File: src/rtl/conv_window_gen_pkg.sv
// Shared defaults, FSM state type and width helper for the KxK sliding-window generator.
package conv_window_gen_pkg;

    localparam int unsigned DefPixW   = 8;
    localparam int unsigned DefImgW   = 28;
    localparam int unsigned DefImgH   = 28;
    localparam int unsigned DefK      = 5;
    localparam int unsigned DefStride = 1;

    typedef enum logic [1:0] {
        StIdle   = 2'd0,
        StStream = 2'd1,
        StFlush  = 2'd2,
        StDone   = 2'd3
    } state_e;

    // Index width for a counter covering 0..n-1; never narrower than one bit.
    function automatic int unsigned idx_width(input int unsigned n);
        return (n > 1) ? $clog2(n) : 1;
    endfunction

endpackage

File: src/rtl/conv_window_gen_if.sv
// Pixel-in and window-out valid/ready streams of the window generator.
interface conv_window_gen_if #(
    parameter int unsigned PIX_W = conv_window_gen_pkg::DefPixW,
    parameter int unsigned IMG_W = conv_window_gen_pkg::DefImgW,
    parameter int unsigned IMG_H = conv_window_gen_pkg::DefImgH,
    parameter int unsigned K     = conv_window_gen_pkg::DefK
);
    import conv_window_gen_pkg::*;

    localparam int unsigned XW   = idx_width(IMG_W);
    localparam int unsigned YW   = idx_width(IMG_H);
    localparam int unsigned WinW = K * K * PIX_W;

    logic [PIX_W-1:0] pix_in;
    logic             pix_valid;
    logic             pix_ready;
    logic [WinW-1:0]  win_out;
    logic             win_valid;
    logic             win_ready;
    logic [XW-1:0]    win_x;
    logic [YW-1:0]    win_y;
    logic             win_last;

    modport master (
        output pix_in, pix_valid, win_ready,
        input  pix_ready, win_out, win_valid, win_x, win_y, win_last
    );

    modport slave (
        input  pix_in, pix_valid, win_ready,
        output pix_ready, win_out, win_valid, win_x, win_y, win_last
    );

endinterface

File: src/rtl/conv_window_gen_line_buffer.sv
// K-1 line buffers; one read and one shifting write per accepted pixel at column addr.
module conv_window_gen_line_buffer
    import conv_window_gen_pkg::*;
#(
    parameter int unsigned PIX_W = DefPixW,
    parameter int unsigned IMG_W = DefImgW,
    parameter int unsigned K     = DefK,
    localparam int unsigned XW   = idx_width(IMG_W)
) (
    input  logic                       clk,
    input  logic                       wr_en,
    input  logic [XW-1:0]              addr,
    input  logic [PIX_W-1:0]           pix,
    output logic [K-2:0][PIX_W-1:0]    col_out
);

    // Row 0 holds the most recent line, row K-2 the oldest.
    logic [PIX_W-1:0] mem [K-1][IMG_W];

    always_comb begin
        for (int i = 0; i < int'(K) - 1; i++) begin
            col_out[i] = mem[i][addr];
        end
    end

    always_ff @(posedge clk) begin
        if (wr_en) begin
            mem[0][addr] <= pix;
            for (int i = 1; i < int'(K) - 1; i++) begin
                mem[i][addr] <= mem[i-1][addr];
            end
        end
    end

endmodule

File: src/rtl/conv_window_gen.sv
// Raster-stream KxK sliding-window generator with programmable stride and valid/ready on
// both sides; holds the frame FSM, col/row counters, window shift registers and output register.
module conv_window_gen
    import conv_window_gen_pkg::*;
#(
    parameter int unsigned PIX_W  = DefPixW,
    parameter int unsigned IMG_W  = DefImgW,
    parameter int unsigned IMG_H  = DefImgH,
    parameter int unsigned K      = DefK,
    parameter int unsigned STRIDE = DefStride
) (
    input  logic                    clk,
    input  logic                    rst_n,
    input  logic                    start,
    conv_window_gen_if.slave        bus,
    output logic                    busy,
    output logic                    done
);

    localparam int unsigned XW    = idx_width(IMG_W);
    localparam int unsigned YW    = idx_width(IMG_H);
    localparam int unsigned WinW  = K * K * PIX_W;
    localparam int unsigned XLast = (IMG_W - K) / STRIDE * STRIDE;
    localparam int unsigned YLast = (IMG_H - K) / STRIDE * STRIDE;

    state_e             state_q, state_d;
    logic [XW-1:0]      col_q, col_d;
    logic [YW-1:0]      row_q, row_d;
    logic               valid_q, valid_d;
    logic [WinW-1:0]    out_q, out_d;
    logic [XW-1:0]      x_q, x_d;
    logic [YW-1:0]      y_q, y_d;
    logic               last_q, last_d;

    // Ascending dims put element (0,0) in the MSBs, matching the output packing.
    logic [0:K-1][0:K-1][PIX_W-1:0] win_q, win_d;
    logic [K-2:0][PIX_W-1:0]        lb_col;
    logic [K-1:0][PIX_W-1:0]        col_new;

    logic        pix_ready, accept, emit, last_pix;
    int unsigned col_i, row_i, x_i, y_i;

    assign pix_ready     = (state_q == StStream) && (!valid_q || bus.win_ready);
    assign accept        = pix_ready && bus.pix_valid && !start;
    assign last_pix      = accept && (col_i == IMG_W - 1) && (row_i == IMG_H - 1);
    assign col_new       = {lb_col, bus.pix_in};

    assign bus.pix_ready = pix_ready;
    assign bus.win_out   = out_q;
    assign bus.win_valid = valid_q;
    assign bus.win_x     = x_q;
    assign bus.win_y     = y_q;
    assign bus.win_last  = last_q;
    assign busy          = (state_q != StIdle);
    assign done          = (state_q == StDone);

    conv_window_gen_line_buffer #(
        .PIX_W (PIX_W),
        .IMG_W (IMG_W),
        .K     (K)
    ) u_line_buffer (
        .clk     (clk),
        .wr_en   (accept),
        .addr    (col_q),
        .pix     (bus.pix_in),
        .col_out (lb_col)
    );

    always_comb begin
        col_i = 32'(col_q);
        row_i = 32'(row_q);
        x_i   = col_i - (K - 1);
        y_i   = row_i - (K - 1);
        emit  = (col_i >= K - 1) && (row_i >= K - 1) &&
                ((x_i % STRIDE) == 0) && ((y_i % STRIDE) == 0);
    end

    // Window shift: oldest line enters the top row, the live pixel the bottom row.
    always_comb begin
        win_d = win_q;
        if (accept) begin
            for (int r = 0; r < int'(K); r++) begin
                for (int c = 0; c < int'(K) - 1; c++) begin
                    win_d[r][c] = win_q[r][c+1];
                end
                win_d[r][K-1] = col_new[int'(K) - 1 - r];
            end
        end
    end

    always_comb begin
        col_d = col_q;
        row_d = row_q;
        if (start) begin
            col_d = '0;
            row_d = '0;
        end else if (accept) begin
            if (col_i == IMG_W - 1) begin
                col_d = '0;
                row_d = (row_i == IMG_H - 1) ? '0 : row_q + 1'b1;
            end else begin
                col_d = col_q + 1'b1;
            end
        end
    end

    always_comb begin
        valid_d = valid_q;
        out_d   = out_q;
        x_d     = x_q;
        y_d     = y_q;
        last_d  = last_q;
        if (start) begin
            valid_d = 1'b0;
        end else if (accept && emit) begin
            valid_d = 1'b1;
            out_d   = win_d;
            x_d     = XW'(x_i);
            y_d     = YW'(y_i);
            last_d  = (x_i == XLast) && (y_i == YLast);
        end else if (valid_q && bus.win_ready) begin
            valid_d = 1'b0;
        end
    end

    always_comb begin
        state_d = state_q;
        if (start) begin
            state_d = StStream;
        end else begin
            unique case (state_q)
                StIdle:   state_d = StIdle;
                StStream: if (last_pix) state_d = StFlush;
                // Only the final window can still be pending once the last pixel is in.
                StFlush:  if (!valid_q || bus.win_ready) state_d = StDone;
                StDone:   state_d = StIdle;
                default:  state_d = StIdle;
            endcase
        end
    end

    always_ff @(posedge clk or negedge rst_n) begin
        if (!rst_n) begin
            state_q <= StIdle;
            col_q   <= '0;
            row_q   <= '0;
            valid_q <= 1'b0;
            out_q   <= '0;
            x_q     <= '0;
            y_q     <= '0;
            last_q  <= 1'b0;
        end else begin
            state_q <= state_d;
            col_q   <= col_d;
            row_q   <= row_d;
            valid_q <= valid_d;
            out_q   <= out_d;
            x_q     <= x_d;
            y_q     <= y_d;
            last_q  <= last_d;
        end
    end

    always_ff @(posedge clk) begin
        win_q <= win_d;
    end

endmodule

File: src/flat_wrapper.sv
// flat-port wrapper written by rule: the top's interface ports become plain ports
module conv_window_gen_flat import conv_window_gen_pkg::*;
#(
    parameter int unsigned PIX_W  = DefPixW,
    parameter int unsigned IMG_W  = DefImgW,
    parameter int unsigned IMG_H  = DefImgH,
    parameter int unsigned K      = DefK,
    parameter int unsigned STRIDE = DefStride
)
  (clk, rst_n, start, busy, done, bus_pix_in, bus_pix_valid, bus_win_ready, bus_pix_ready, bus_win_out, bus_win_valid, bus_win_x, bus_win_y, bus_win_last);
  conv_window_gen_if #(.PIX_W(PIX_W), .IMG_W(IMG_W), .IMG_H(IMG_H), .K(K)) bus_i ();
  input  logic clk;
  input  logic rst_n;
  input  logic start;
  output logic busy;
  output logic done;
  input wire logic [$bits(bus_i.pix_in)-1:0] bus_pix_in;
  input wire logic [$bits(bus_i.pix_valid)-1:0] bus_pix_valid;
  input wire logic [$bits(bus_i.win_ready)-1:0] bus_win_ready;
  output wire logic [$bits(bus_i.pix_ready)-1:0] bus_pix_ready;
  output wire logic [$bits(bus_i.win_out)-1:0] bus_win_out;
  output wire logic [$bits(bus_i.win_valid)-1:0] bus_win_valid;
  output wire logic [$bits(bus_i.win_x)-1:0] bus_win_x;
  output wire logic [$bits(bus_i.win_y)-1:0] bus_win_y;
  output wire logic [$bits(bus_i.win_last)-1:0] bus_win_last;
  assign bus_i.pix_in = bus_pix_in;
  assign bus_i.pix_valid = bus_pix_valid;
  assign bus_i.win_ready = bus_win_ready;
  assign bus_pix_ready = bus_i.pix_ready;
  assign bus_win_out = bus_i.win_out;
  assign bus_win_valid = bus_i.win_valid;
  assign bus_win_x = bus_i.win_x;
  assign bus_win_y = bus_i.win_y;
  assign bus_win_last = bus_i.win_last;
  conv_window_gen #(.PIX_W(PIX_W), .IMG_W(IMG_W), .IMG_H(IMG_H), .K(K), .STRIDE(STRIDE)) u_core (.clk(clk), .rst_n(rst_n), .start(start), .bus(bus_i), .busy(busy), .done(done));
endmodule
File: config.mk
export PLATFORM = ihp-sg13g2
export DESIGN_NAME = conv_window_gen_flat
export DESIGN_NICKNAME = d
export VERILOG_FILES = /design/src/rtl/conv_window_gen_pkg.sv /design/src/rtl/conv_window_gen_if.sv /design/src/rtl/conv_window_gen_line_buffer.sv /design/src/rtl/conv_window_gen.sv /design/src/flat_wrapper.sv
export SDC_FILE = /design/constraint.sdc
export NUM_CORES = 1
export LEC_CHECK = 0
export BUFFER_PORTS_ARGS = -buffer_cell sg13g2_buf_4
export CAP_MARGIN = 10
export CORE_UTILIZATION = 40
export DETAILED_ROUTE_END_ITERATION = 6
export SETUP_SLACK_MARGIN = 0.3
export SYNTH_ARGS = -nofsm -noshare
export SYNTH_HDL_FRONTEND = slang
export SYNTH_SLANG_ARGS = --single-unit
File: constraint.sdc
create_clock -name clk -period 3 [get_ports clk]
set_clock_uncertainty 0.2 [all_clocks]
set_input_delay 0.3 -clock clk [delete_from_list [all_inputs] [get_ports clk]]
set_output_delay 0.3 -clock clk [all_outputs]
set_load 0.01 [all_outputs]
==> out/qor.csv, run 1 <==
stage,metric,value,unit
timing,worst-margin pin slew,0.7789,ns
finish,area grow syn2layout,17.32,%
synth,syn avg cell area,22.45,µm²
timing,Slew headroom,68.94,%
min_path,worst hold path class,flop to flop,
critical_path,cell repeated most along the worst path,buf_1,
clock_tree,CTS root buf,buf_16,
routing,drt drc,0,
timing,Setup Viol. Count Final,0,
power,maximum vdd ir drop,0.01419,V
clock_tree,clock network latency to the later pin of the worst-skew pair,0.44,ns
synth,fraction of synthesized area in multiplexers,16.99,%
critical_path,crit path launch,bus_win_ready,
clock_tree,Sink Count,1320,
global_route,global-route wire length before repair,340.6,mm
routing,Post-DRT Antenna Nets,0,
global_route,Overflow after GRT,0,
global_route,vias in the first global route,42580,
timing,pins over their fanout limit,1,
die,core area,274200,µm²
clock_tree,clock buffer depth,4,
placed_design,post-placement setup slack,-0.07682,ns
synth,Synth cell types,38,
clock_tree,Num CTS Buffers,214,
timing,Slew Limit Fails,0,
global_route,initial antenna violation count,0,
synth,sequential share of the synthesized area,58.38,%
synth,xor/xnor share of the synthesized area,0.05241,%
die,initial core utilization,40.40,%
routing,routed wl Metal4,5.520,mm
routing,via/cell ratio,6.061,
global_route,GRT Util Overall,9.447,%
clock_tree,H-tree depth,5,
die,num rows,138,
timing,Fmax,374.8,MHz
finish,multi-input logic area,37180,µm²
critical_path,slowest CP cell,nand3_1,
status,failing checks,fanout limit,
synth,Commonest cells post-synth,"1320 x dfrbpq_1, 930 x mux2_1, 462 x nor2_1",
min_path,Min-Delay Startpoint,u_core.u_line_buffer.mem[3][145],
placed_design,cell count after placement,6530,
synth,post-synthesis simple-gate area fraction,10.03,%
finish,# fillers,15227,
routing,Metal3 WL post-DR,111.7,mm
timing,Worst Slack Setup Final,0.3317,ns
timing,Tcrit/Tclk final,88.94,%
timing,minimum clock period,2.668,ns
routing,First-pass DRT Iterations,5,
synth,Synth Warn #,1,
placed_design,I/O Buffers,227,
critical_path,Crit path largest cell delay,0.60,ns
synth,Seq cells post-synth,1320,
power,cell leakage power,9884,nW
power,pwr dens,351.9,nW/µm²
global_route,GR Util Metal2,21.71,%
synth,post-synthesis cell area,110800,µm²
critical_path,Critical Path Sink Type,flop,
die,total die area,315000,µm²
critical_path,crit path max fanout,8,
synth,cell taking the most area after synthesis,dfrbpq_1,
clock_tree,CTS tree,done,
critical_path,WP data arrival,2.78,ns
critical_path,Buf/Inv on CP,5,
finish,share of layout cells above drive strength 1,10.33,%
finish,fin cells,6767,
routing,total number of vias,41014,
critical_path,nature of the critical path startpoint,input port,
placed_design,Post-DP HPWL,181.1,mm
placed_design,routability cong.,0.4479,
finish,fin area,130000,µm²
routing,Iter 0 DRT Violations,2077,
critical_path,CP Class,input port to flop,
status,status,"finished, violations left",
critical_path,"delay-heaviest family, CP",simple AND/OR/NAND/NOR gates,
placed_design,Placed Area,119700,µm²
die,Die Height,561.3,µm
clock_tree,"Reg clk slew, reported paths",0.02,ns
critical_path,WP data required,3.11,ns
synth,post-synthesis instance total,4934,
synth,ranking of synthesized cells by area,"dfrbpq_1 58%, mux2_1 15%, buf_8 4.7%",
timing,worst hold slack,0.07981,ns
finish,register area,64670,µm²
global_route,largest net degree at the start of global routing,17,
timing,Final Hold Viols,0,
routing,Metal2 WL,118.4,mm
global_route,GR Util Metal4,0.1185,%
power,total power,45.73,mW
synth,most common cell in the synthesized netlist,dfrbpq_1,
synth,Main synth FF type,dfrbpq_1,
die,Tap Cells,0,
global_route,routing usage on Metal3,16.35,%
critical_path,Worst R2R Start,u_core.state_q[0],
global_route,global route hottest layer,Metal2,
synth,largest family of logic cells by synthesized area,multiplexers,
die,Die X,561.3,µm
synth,post-synthesis compound-gate area fraction,6.456,%
die,IO Count,228,
finish,final net count,6776,
synth,Synth top area share,58.38,%
timing,unrepaired setup endpoints after global routing,yes,
routing,drt wl/cell,34.84,µm
run,number of max-cap violations,0,
critical_path,crit path cell chain,dlygate4sd3_1 > buf_4 > nand2b_1 > and4_1 > buf_1 > buf_1 > nand3_1 > buf_1 > mux2_1,
routing,Post-Route WL,235.8,mm
## metrics by stage
stage / TNS (ns) / util [%]
2_1_floorplan: 0 / -
3_3_place_gp: -0.9952 / 43.66
3_5_place_dp: -0.9989 / 43.66
4_1_cts: 0 / 47.37
5_1_grt: 0 / 47.40
6_report: 0 / 47.40
## power by group
group | internal (mW) | switching, mW
logic | 1.36 | 2.02
clock network | 10.6 | 5.38
registers | 25.9 | 0.481
total | 37.8 | 7.89
## worst paths after layout
check / end / cells after the start / slack [ns]
worst max-delay path: u_core.u_line_buffer.mem[0][190] / 9 / 0.33
worst min-delay path: u_core.u_line_buffer.mem[3][145] / 2 / 0.08
worst max register to register: u_core.u_line_buffer.mem[0][190] / 7 / 0.37
worst min register to register: u_core.u_line_buffer.mem[3][145] / 2 / 0.08
max in group asynchronous: u_core.bus.win_out[7] / 5 / 1.52
min in group asynchronous: u_core.bus.win_out[114] / 2 / 0.28
## state kept, by name (all words and copies together), names as in the netlist
name,flops
u_core.row_q,5
u_core.state_q,2
u_core.bus.win_y,5
u_core.bus.win_out,200
u_core.win_q,200
u_core.bus.win_last,1
u_core.u_line_buffer.mem,896
u_core.bus.win_valid,1
u_core.bus.win_x,5
u_core.col_q,5
## kinds of logic (layout without fill, tap and decap cells)
family | Yosys count | in the layout
AO/OA/AOI/OAI | 780 | 780
XOR/XNOR | 4 | 4
buffers and inverters | 541 | 1278
flip-flops | 1320 | 1320
multiplexers | 981 | 981
other | 1 | 1097
AND/OR/NAND/NOR | 1307 | 1307
## worst register-to-register path, delay by kind of cell (launching register included)
family	cells	stage delay, ns
simple gates	3	1.20
buf+inv	3	0.68
flops	1	0.23
mux	1	0.19
## per-layer routing
layer | share of wire (%) | vias to the layer above
Metal5 | 0.073 | -
Metal4 | 2.3 | 13
Metal3 | 47 | 748
Metal2 | 50 | 19357
Metal1 | - | 20896
## layout by cell type (no fill, tap or decap), types with 19 or more instances in the layout
master,count
mux2_1,930
o21ai_1,337
nor2b_1,19
tiehi,1096
and4_1,25
nand3_1,266
nand4_1,59
dfrbpq_1,1320
buf_16,219
a21oi_1,412
a22oi_1,24
mux4_1,51
nor3_2,23
nand2_1,347
buf_2,148
inv_1,25
buf_4,261
buf_1,592
nor2_1,462
and2_1,23
## what timing repair did
action                                 4_1_cts  5_1_grt
setup buffers                                0        4
endpoints found under the hold margin      119        0
hold buffers                                13        0
resized for setup                            3        6
setup endpoints to repair                   57       54
pin swaps                                    1        1
## area by class of cell
cell class                 count  area share [%]
tie                         1096           6.121
inverter                      27          0.1215
sequential                  1320           49.76
clock buffer                 219           7.644
timing repair buffer        1032           7.744
antenna                        1        0.004188
multi-input combinational   3072           28.61
Note: power is estimated with default switching activity, not from simulation.
==> inputs of run 2 (changes only) <==
--- a/config.mk
+++ b/config.mk
@@ -5,10 +5,10 @@
 export SDC_FILE = /design/constraint.sdc
 export NUM_CORES = 1
 export LEC_CHECK = 0
-export BUFFER_PORTS_ARGS = -buffer_cell sg13g2_buf_4
 export CAP_MARGIN = 10
 export CORE_UTILIZATION = 40
 export DETAILED_ROUTE_END_ITERATION = 6
+export DONT_BUFFER_PORTS = 1
 export SETUP_SLACK_MARGIN = 0.3
 export SYNTH_ARGS = -nofsm -noshare
 export SYNTH_HDL_FRONTEND = slang
==> run 2 against run 1 <==
Effect of this change: the flow still finishes with violations (fanout limit); sequential share of layout area up 1.3 points; final area is 2.5% lower; largest cell class unchanged; global-route usage fell by 0.18 points; highest routed layer unchanged; die area is the same; combinational power about the same; fmax increased by 3.1%; clock power hardly changed.
==> out/qor.csv, run 2 (same netlist as run 1, synthesis figures left out) <==
stage,metric,value,unit
placed_design,routability cong.,0.4618,
critical_path,slowest CP cell,and4_1,
finish,share of layout cells above drive strength 1,6.637,%
timing,Tcrit/Tclk final,86.23,%
status,failing checks,fanout limit,
timing,Setup Viol. Count Final,0,
critical_path,crit path max fanout,7,
die,Die Height,561.3,µm
timing,minimum clock period,2.587,ns
die,IO Count,228,
critical_path,Worst R2R Start,u_core.col_q[2],
critical_path,CP Depth,9,
die,Die X,561.3,µm
critical_path,crit path capture,u_core.u_line_buffer.mem[2][100],
clock_tree,H-tree depth,5,
timing,Worst Slack Setup Final,0.4130,ns
min_path,Hold Path Depth,2,
global_route,initial antenna violation count,1,
critical_path,nature of the critical path startpoint,flop,
min_path,worst hold path class,flop to flop,
finish,"commonest non-fill, non-tap cell in the layout",dfrbpq_1,
critical_path,crit path launch,u_core.col_q[2],
routing,Post-DRT Antenna Nets,0,
routing,Iter 0 DRT Violations,2310,
power,pwr dens,360.6,nW/µm²
clock_tree,clock network latency to the later pin of the worst-skew pair,0.44,ns
critical_path,CP Class,flop to flop,
placed_design,Placed Area,115700,µm²
status,status,"finished, violations left",
timing,Final TNS setup,0,ns
die,initial core utilization,40.40,%
timing,worst hold slack,0.07970,ns
finish,Largest register FFs,896,
die,total die area,315000,µm²
critical_path,WP data arrival,2.66,ns
clock_tree,"Reg clk slew, reported paths",0.03,ns
critical_path,Crit path largest cell delay,0.37,ns
power,Logic pwr share,7.5,%
finish,fin area,126700,µm²
power,Switch Pwr,7.848,mW
timing,pins over their fanout limit,1,
finish,final core occ,46.23,%
clock_tree,Num CTS Buffers,214,
die,num rows,138,
power,cell leakage power,10040,nW
timing,Slew headroom,70.25,%
routing,total number of vias,40314,
die,Tap Cells,0,
timing,Slew Limit Fails,0,
routing,via/cell ratio,6.150,
placed_design,Post-DP HPWL,175.4,mm
critical_path,cell repeated most along the worst path,buf_1,
critical_path,WP data required,3.07,ns
timing,unrepaired setup endpoints after global routing,yes,
critical_path,Buf/Inv on CP,4,
power,Sequential Power Share,57.6,%
routing,drt drc,0,
clock_tree,Sink Count,1320,
power,sw frac,17.17,%
finish,"commonest cells after routing, fill and taps aside","1320 x dfrbpq_1, 1096 x tiehi, 930 x mux2_1, 639 x buf_1, 462 x nor2_1",
critical_path,reg-to-reg endpoint,u_core.u_line_buffer.mem[2][100],
critical_path,"delay-heaviest family, CP",simple AND/OR/NAND/NOR gates,
critical_path,Critical Path Sink Type,flop,
timing,Fmax,386.5,MHz
critical_path,crit path cell chain,buf_1 > buf_1 > and2_1 > buf_1 > and2_1 > a221oi_1 > and4_1 > buf_1 > a21oi_1,
routing,Post-Route WL,235.4,mm
critical_path,Register-to-Register Path Depth,9,
power,power share of the clock group,34.9,%
run,number of max-cap violations,0,
finish,final net count,6564,
critical_path,R2R setup slack,0.41,ns
die,core area,274200,µm²
power,maximum vdd ir drop,0.01011,V
finish,area grow syn2layout,14.42,%
clock_tree,CTS tree,done,
finish,Biggest register,u_core.u_line_buffer.mem,
global_route,vias in the first global route,41485,
global_route,Overflow after GRT,0,
global_route,global-route wire length before repair,334.4,mm
global_route,GRT Util Overall,9.269,%
placed_design,post-placement setup slack,0.2710,ns
timing,Final Hold Viols,0,
power,internal power,37.85,mW
routing,First-pass DRT Iterations,5,
routing,drt wl/cell,35.91,µm
clock_tree,clock buffer depth,4,
timing,worst-margin pin slew,0.7459,ns
placed_design,I/O Buffers,0,
global_route,largest net degree at the start of global routing,82,
clock_tree,CTS root buf,buf_16,
==> run 2: changes by cell type in the layout (fill, tap and decap cells not counted), sizes merged <==
cell | previous run | this run
buf | 1238 | 1020
dlygate4sd3 | 13 | 19
==> run 2: per-layer routing <==
metal	wire length (µm)	global-route usage [%]	vias to the layer above
Metal5	95	0	-
Metal4	7258	0.3294	8
Metal3	110700	15.94	825
Metal2	117300	21.22	19011
Metal1	-	-	20470
==> run 2: worst min-delay path by stage <==
stage | from | endpoint | slack, ns
after detailed placement | u_core.u_line_buffer.mem[2][161] | u_core.u_line_buffer.mem[2][161] | 0.08
final | u_core.u_line_buffer.mem[3][159] | u_core.u_line_buffer.mem[3][159] | 0.08
after floorplan | u_core.win_q[44] | u_core.win_q[44] | 0.06
after global placement | u_core.u_line_buffer.mem[1][3] | u_core.u_line_buffer.mem[1][3] | 0.07
after CTS | u_core.u_line_buffer.mem[2][98] | u_core.u_line_buffer.mem[2][98] | 0.08
after global routing | u_core.win_q[135] | u_core.win_q[143] | 0.05
==> run 2: power groups by stage <==
stage	Sequential, mW	Clock, mW	Combinational, mW
after floorplan	26.3	0	2.85
after global placement	26.5	0	3.17
after detailed placement	26.5	0	3.23
after CTS	26.4	16.0	3.35
after global routing	26.4	16.7	3.77
final	26.3	16.0	3.41
==> run 2: layout make-up <==
| type | count | area, µm² |
|---|---|---|
| Fill cell | 15289 | 147400 |
| Sequential cell | 1320 | 64670 |
| Multi-Input combinational cell | 3072 | 37180 |
| Clock buffer | 219 | 9934 |
| Tie cell | 1096 | 7954 |
| Timing Repair Buffer | 820 | 6851 |
| Inverter | 27 | 157.9 |
| Antenna cell | 1 | 5.443 |
==> run 2: worst min-delay path, stage by stage (launching register included) <==
cell	delay (ns)
dfrbpq_1	0.17
nand2_1	0.03
o21ai_1	0.04
==> run 2: repair_timing <==
action	4_1_cts	5_1_grt
gates resized for setup	2	6
hold endpoints to repair	338	0
hold buffers	19	0
setup buffers	5	11
pin swaps	2	4
endpoints found under the setup margin	14	68
==> run 2: metrics by stage <==
step           cells  total power [mW]
2_1_floorplan   6029             29.18
3_3_place_gp    6226             29.67
3_5_place_dp    6226             29.76
4_1_cts         6469             45.75
5_1_grt         6554             46.86
6_report        6555             45.70
==> inputs of run 3 (changes only) <==
--- a/config.mk
+++ b/config.mk
@@ -5,10 +5,12 @@
 export SDC_FILE = /design/constraint.sdc
 export NUM_CORES = 1
 export LEC_CHECK = 0
+export BUFFER_PORTS_ARGS = -buffer_cell sg13g2_buf_4
 export CAP_MARGIN = 10
+export CORE_MARGIN = 20
 export CORE_UTILIZATION = 40
 export DETAILED_ROUTE_END_ITERATION = 6
-export DONT_BUFFER_PORTS = 1
+export GPL_ROUTABILITY_DRIVEN = 0
 export SETUP_SLACK_MARGIN = 0.3
 export SYNTH_ARGS = -nofsm -noshare
 export SYNTH_HDL_FRONTEND = slang
==> run 3 against run 2 <==
Effect of this change: the run still ends with fanout limit unresolved; power about the same; setup slack gained 0.0078 ns; clock power is essentially flat; flip-flop and latch count unchanged; sequential share of layout area down 1.2 points; combinational power is essentially flat; largest power group unchanged; sequential power about the same; die area increased by 1.8%; largest cell class unchanged; via count up 2.2%; routed wire length shrank 0.69%; critical endpoint is now u_core.u_line_buffer.mem[0][100].
==> out/qor.csv, run 3 (same netlist as run 1, synthesis figures left out) <==
stage,metric,value,unit
status,status,"finished, violations left",
status,failing checks,fanout limit,
clock_tree,clock network latency to the later pin of the worst-skew pair,0.43,ns
timing,Setup Viol. Count Final,0,
finish,"commonest non-fill, non-tap cell in the layout",dfrbpq_1,
timing,Slew headroom,63.71,%
routing,Metal3 WL post-DR,107.6,mm
power,maximum vdd ir drop,0.01058,V
finish,"commonest cells after routing, fill and taps aside","1320 x dfrbpq_1, 1096 x tiehi, 930 x mux2_1, 611 x buf_1, 461 x nor2_1",
routing,total number of vias,41211,
clock_tree,"Reg clk slew, reported paths",0.03,ns
die,initial core utilization,40.37,%
power,total power,45.71,mW
finish,area grow syn2layout,17.26,%
clock_tree,Num CTS Buffers,214,
clock_tree,CTS tree,done,
timing,pins over their fanout limit,1,
finish,final core occ,47.34,%
finish,share of layout cells above drive strength 1,10.05,%
critical_path,Buf/Inv on CP,4,
critical_path,WP data required,3.10,ns
critical_path,slowest CP cell,nor2b_1,
die,total die area,320600,µm²
timing,Final TNS setup,0,ns
critical_path,CP Class,flop to flop,
timing,Slew Limit Fails,0,
critical_path,cell repeated most along the worst path,buf_1,
routing,First-pass DRT Iterations,5,
timing,Final Hold Viols,0,
global_route,largest net degree at the start of global routing,17,
die,Die X,566.3,µm
die,Die Height,566.3,µm
power,pwr dens,351.9,nW/µm²
routing,top sig layer,Metal5,
min_path,worst hold path class,flop to flop,
routing,Post-DRT Antenna Nets,0,
clock_tree,CTS root buf,buf_16,
critical_path,Crit path largest cell delay,0.34,ns
timing,Fmax,387.7,MHz
finish,Biggest register,u_core.u_line_buffer.mem,
timing,worst-margin pin slew,0.9099,ns
global_route,initial antenna violation count,0,
die,Tap Cells,0,
die,IO Count,228,
routing,Iter 0 DRT Violations,2215,
clock_tree,clock buffer depth,4,
die,core area,274400,µm²
routing,drt drc,0,
critical_path,nature of the critical path startpoint,flop,
placed_design,I/O Buffers,227,
die,num rows,138,
critical_path,crit path cell chain,buf_1 > nor2b_1 > and2_2 > nand4_1 > buf_1 > buf_2 > buf_1 > mux2_1,
timing,Tcrit/Tclk final,85.97,%
routing,via/cell ratio,6.092,
critical_path,crit path max fanout,8,
finish,final net count,6775,
critical_path,Critical Path Sink Type,flop,
finish,Largest register FFs,896,
placed_design,Post-DP HPWL,180.6,mm
critical_path,WP data arrival,2.68,ns
clock_tree,Sink Count,1320,
timing,unrepaired setup endpoints after global routing,no,
finish,diodes inserted,0,
routing,routed wl Metal4,7.338,mm
finish,# fillers,15150,
timing,minimum clock period,2.579,ns
global_route,vias in the first global route,42530,
routing,Metal2 WL,118.4,mm
global_route,global-route wire length before repair,340.2,mm
clock_tree,H-tree depth,5,
run,number of max-cap violations,0,
routing,Post-Route WL,233.7,mm
global_route,GRT Util Overall,9.218,%
critical_path,"delay-heaviest family, CP",buffers and inverters,
power,cell leakage power,9921,nW
routing,drt wl/cell,34.55,µm
global_route,Overflow after GRT,0,
==> run 3: repair_timing <==
item / CTS / global route
endpoints found under the setup margin: 18 / 190
hold buffers: 14 / 0
pin swaps: 0 / 4
resized for setup: 3 / 8
hold endpoints to repair: 89 / 0
setup buffers: 0 / 9
==> run 3: layout make-up <==
cell class / count / area (µm²) / area share, %
clock buffer: 219 / 9934 / 7.647
multi-input combinational: 3072 / 37180 / 28.62
sequential: 1320 / 64670 / 49.78
tie: 1096 / 7954 / 6.123
inverter: 27 / 157.9 / 0.1215
timing repair buffer: 1031 / 10010 / 7.703
==> run 3: power breakdown <==
part,total [mW],switching [mW],internal (mW)
combinational,3.44,2.02,1.43
sequential,26.3,0.465,25.9
clock,15.9,5.32,10.6
total,45.7,7.81,37.9
==> run 3: path summary, 6_finish.rpt <==
path	start	slack [ns]	depth (start not counted)	end
min reg2reg	u_core.win_q[126]	0.08	2	u_core.win_q[126]
max	u_core.col_q[2]	0.42	8	u_core.u_line_buffer.mem[0][100]
max reg2reg	u_core.col_q[2]	0.42	8	u_core.u_line_buffer.mem[0][100]
min in group asynchronous	rst_n	0.45	3	u_core.bus.win_out[136]
max in group asynchronous	rst_n	1.49	5	u_core.bus.win_x[2]
min	u_core.win_q[126]	0.08	2	u_core.win_q[126]
==> run 3: through the flow <==
step | setup WS [ns] | hold WS, ns | cell area [µm²] | cells
2_1_floorplan | 1.418 | 0.06209 | 118700 | 6029
5_1_grt | 0.3005 | 0.09077 | 129900 | 6765
4_1_cts | 0.3017 | 0.08246 | 129800 | 6756
3_3_place_gp | 0.2879 | 0.07096 | 119600 | 6523
6_report | 0.4208 | 0.08107 | 129900 | 6765
3_5_place_dp | 0.2686 | 0.07582 | 119600 | 6523
==> run 3: layer usage <==
| metal | vias to the layer above | GRT usage [%] |
|---|---|---|
| Metal5 | - | 0.04515 |
| Metal4 | 23 | 0.2294 |
| Metal3 | 882 | 15.51 |
| Metal2 | 19430 | 21.63 |
| Metal1 | 20876 | - |
==> run 3: tightest hold or removal path: stages (launching register included) <==
cell and delay [ns]:
dfrbpq_1 0.17, nand2_1 0.04, o21ai_1 0.04
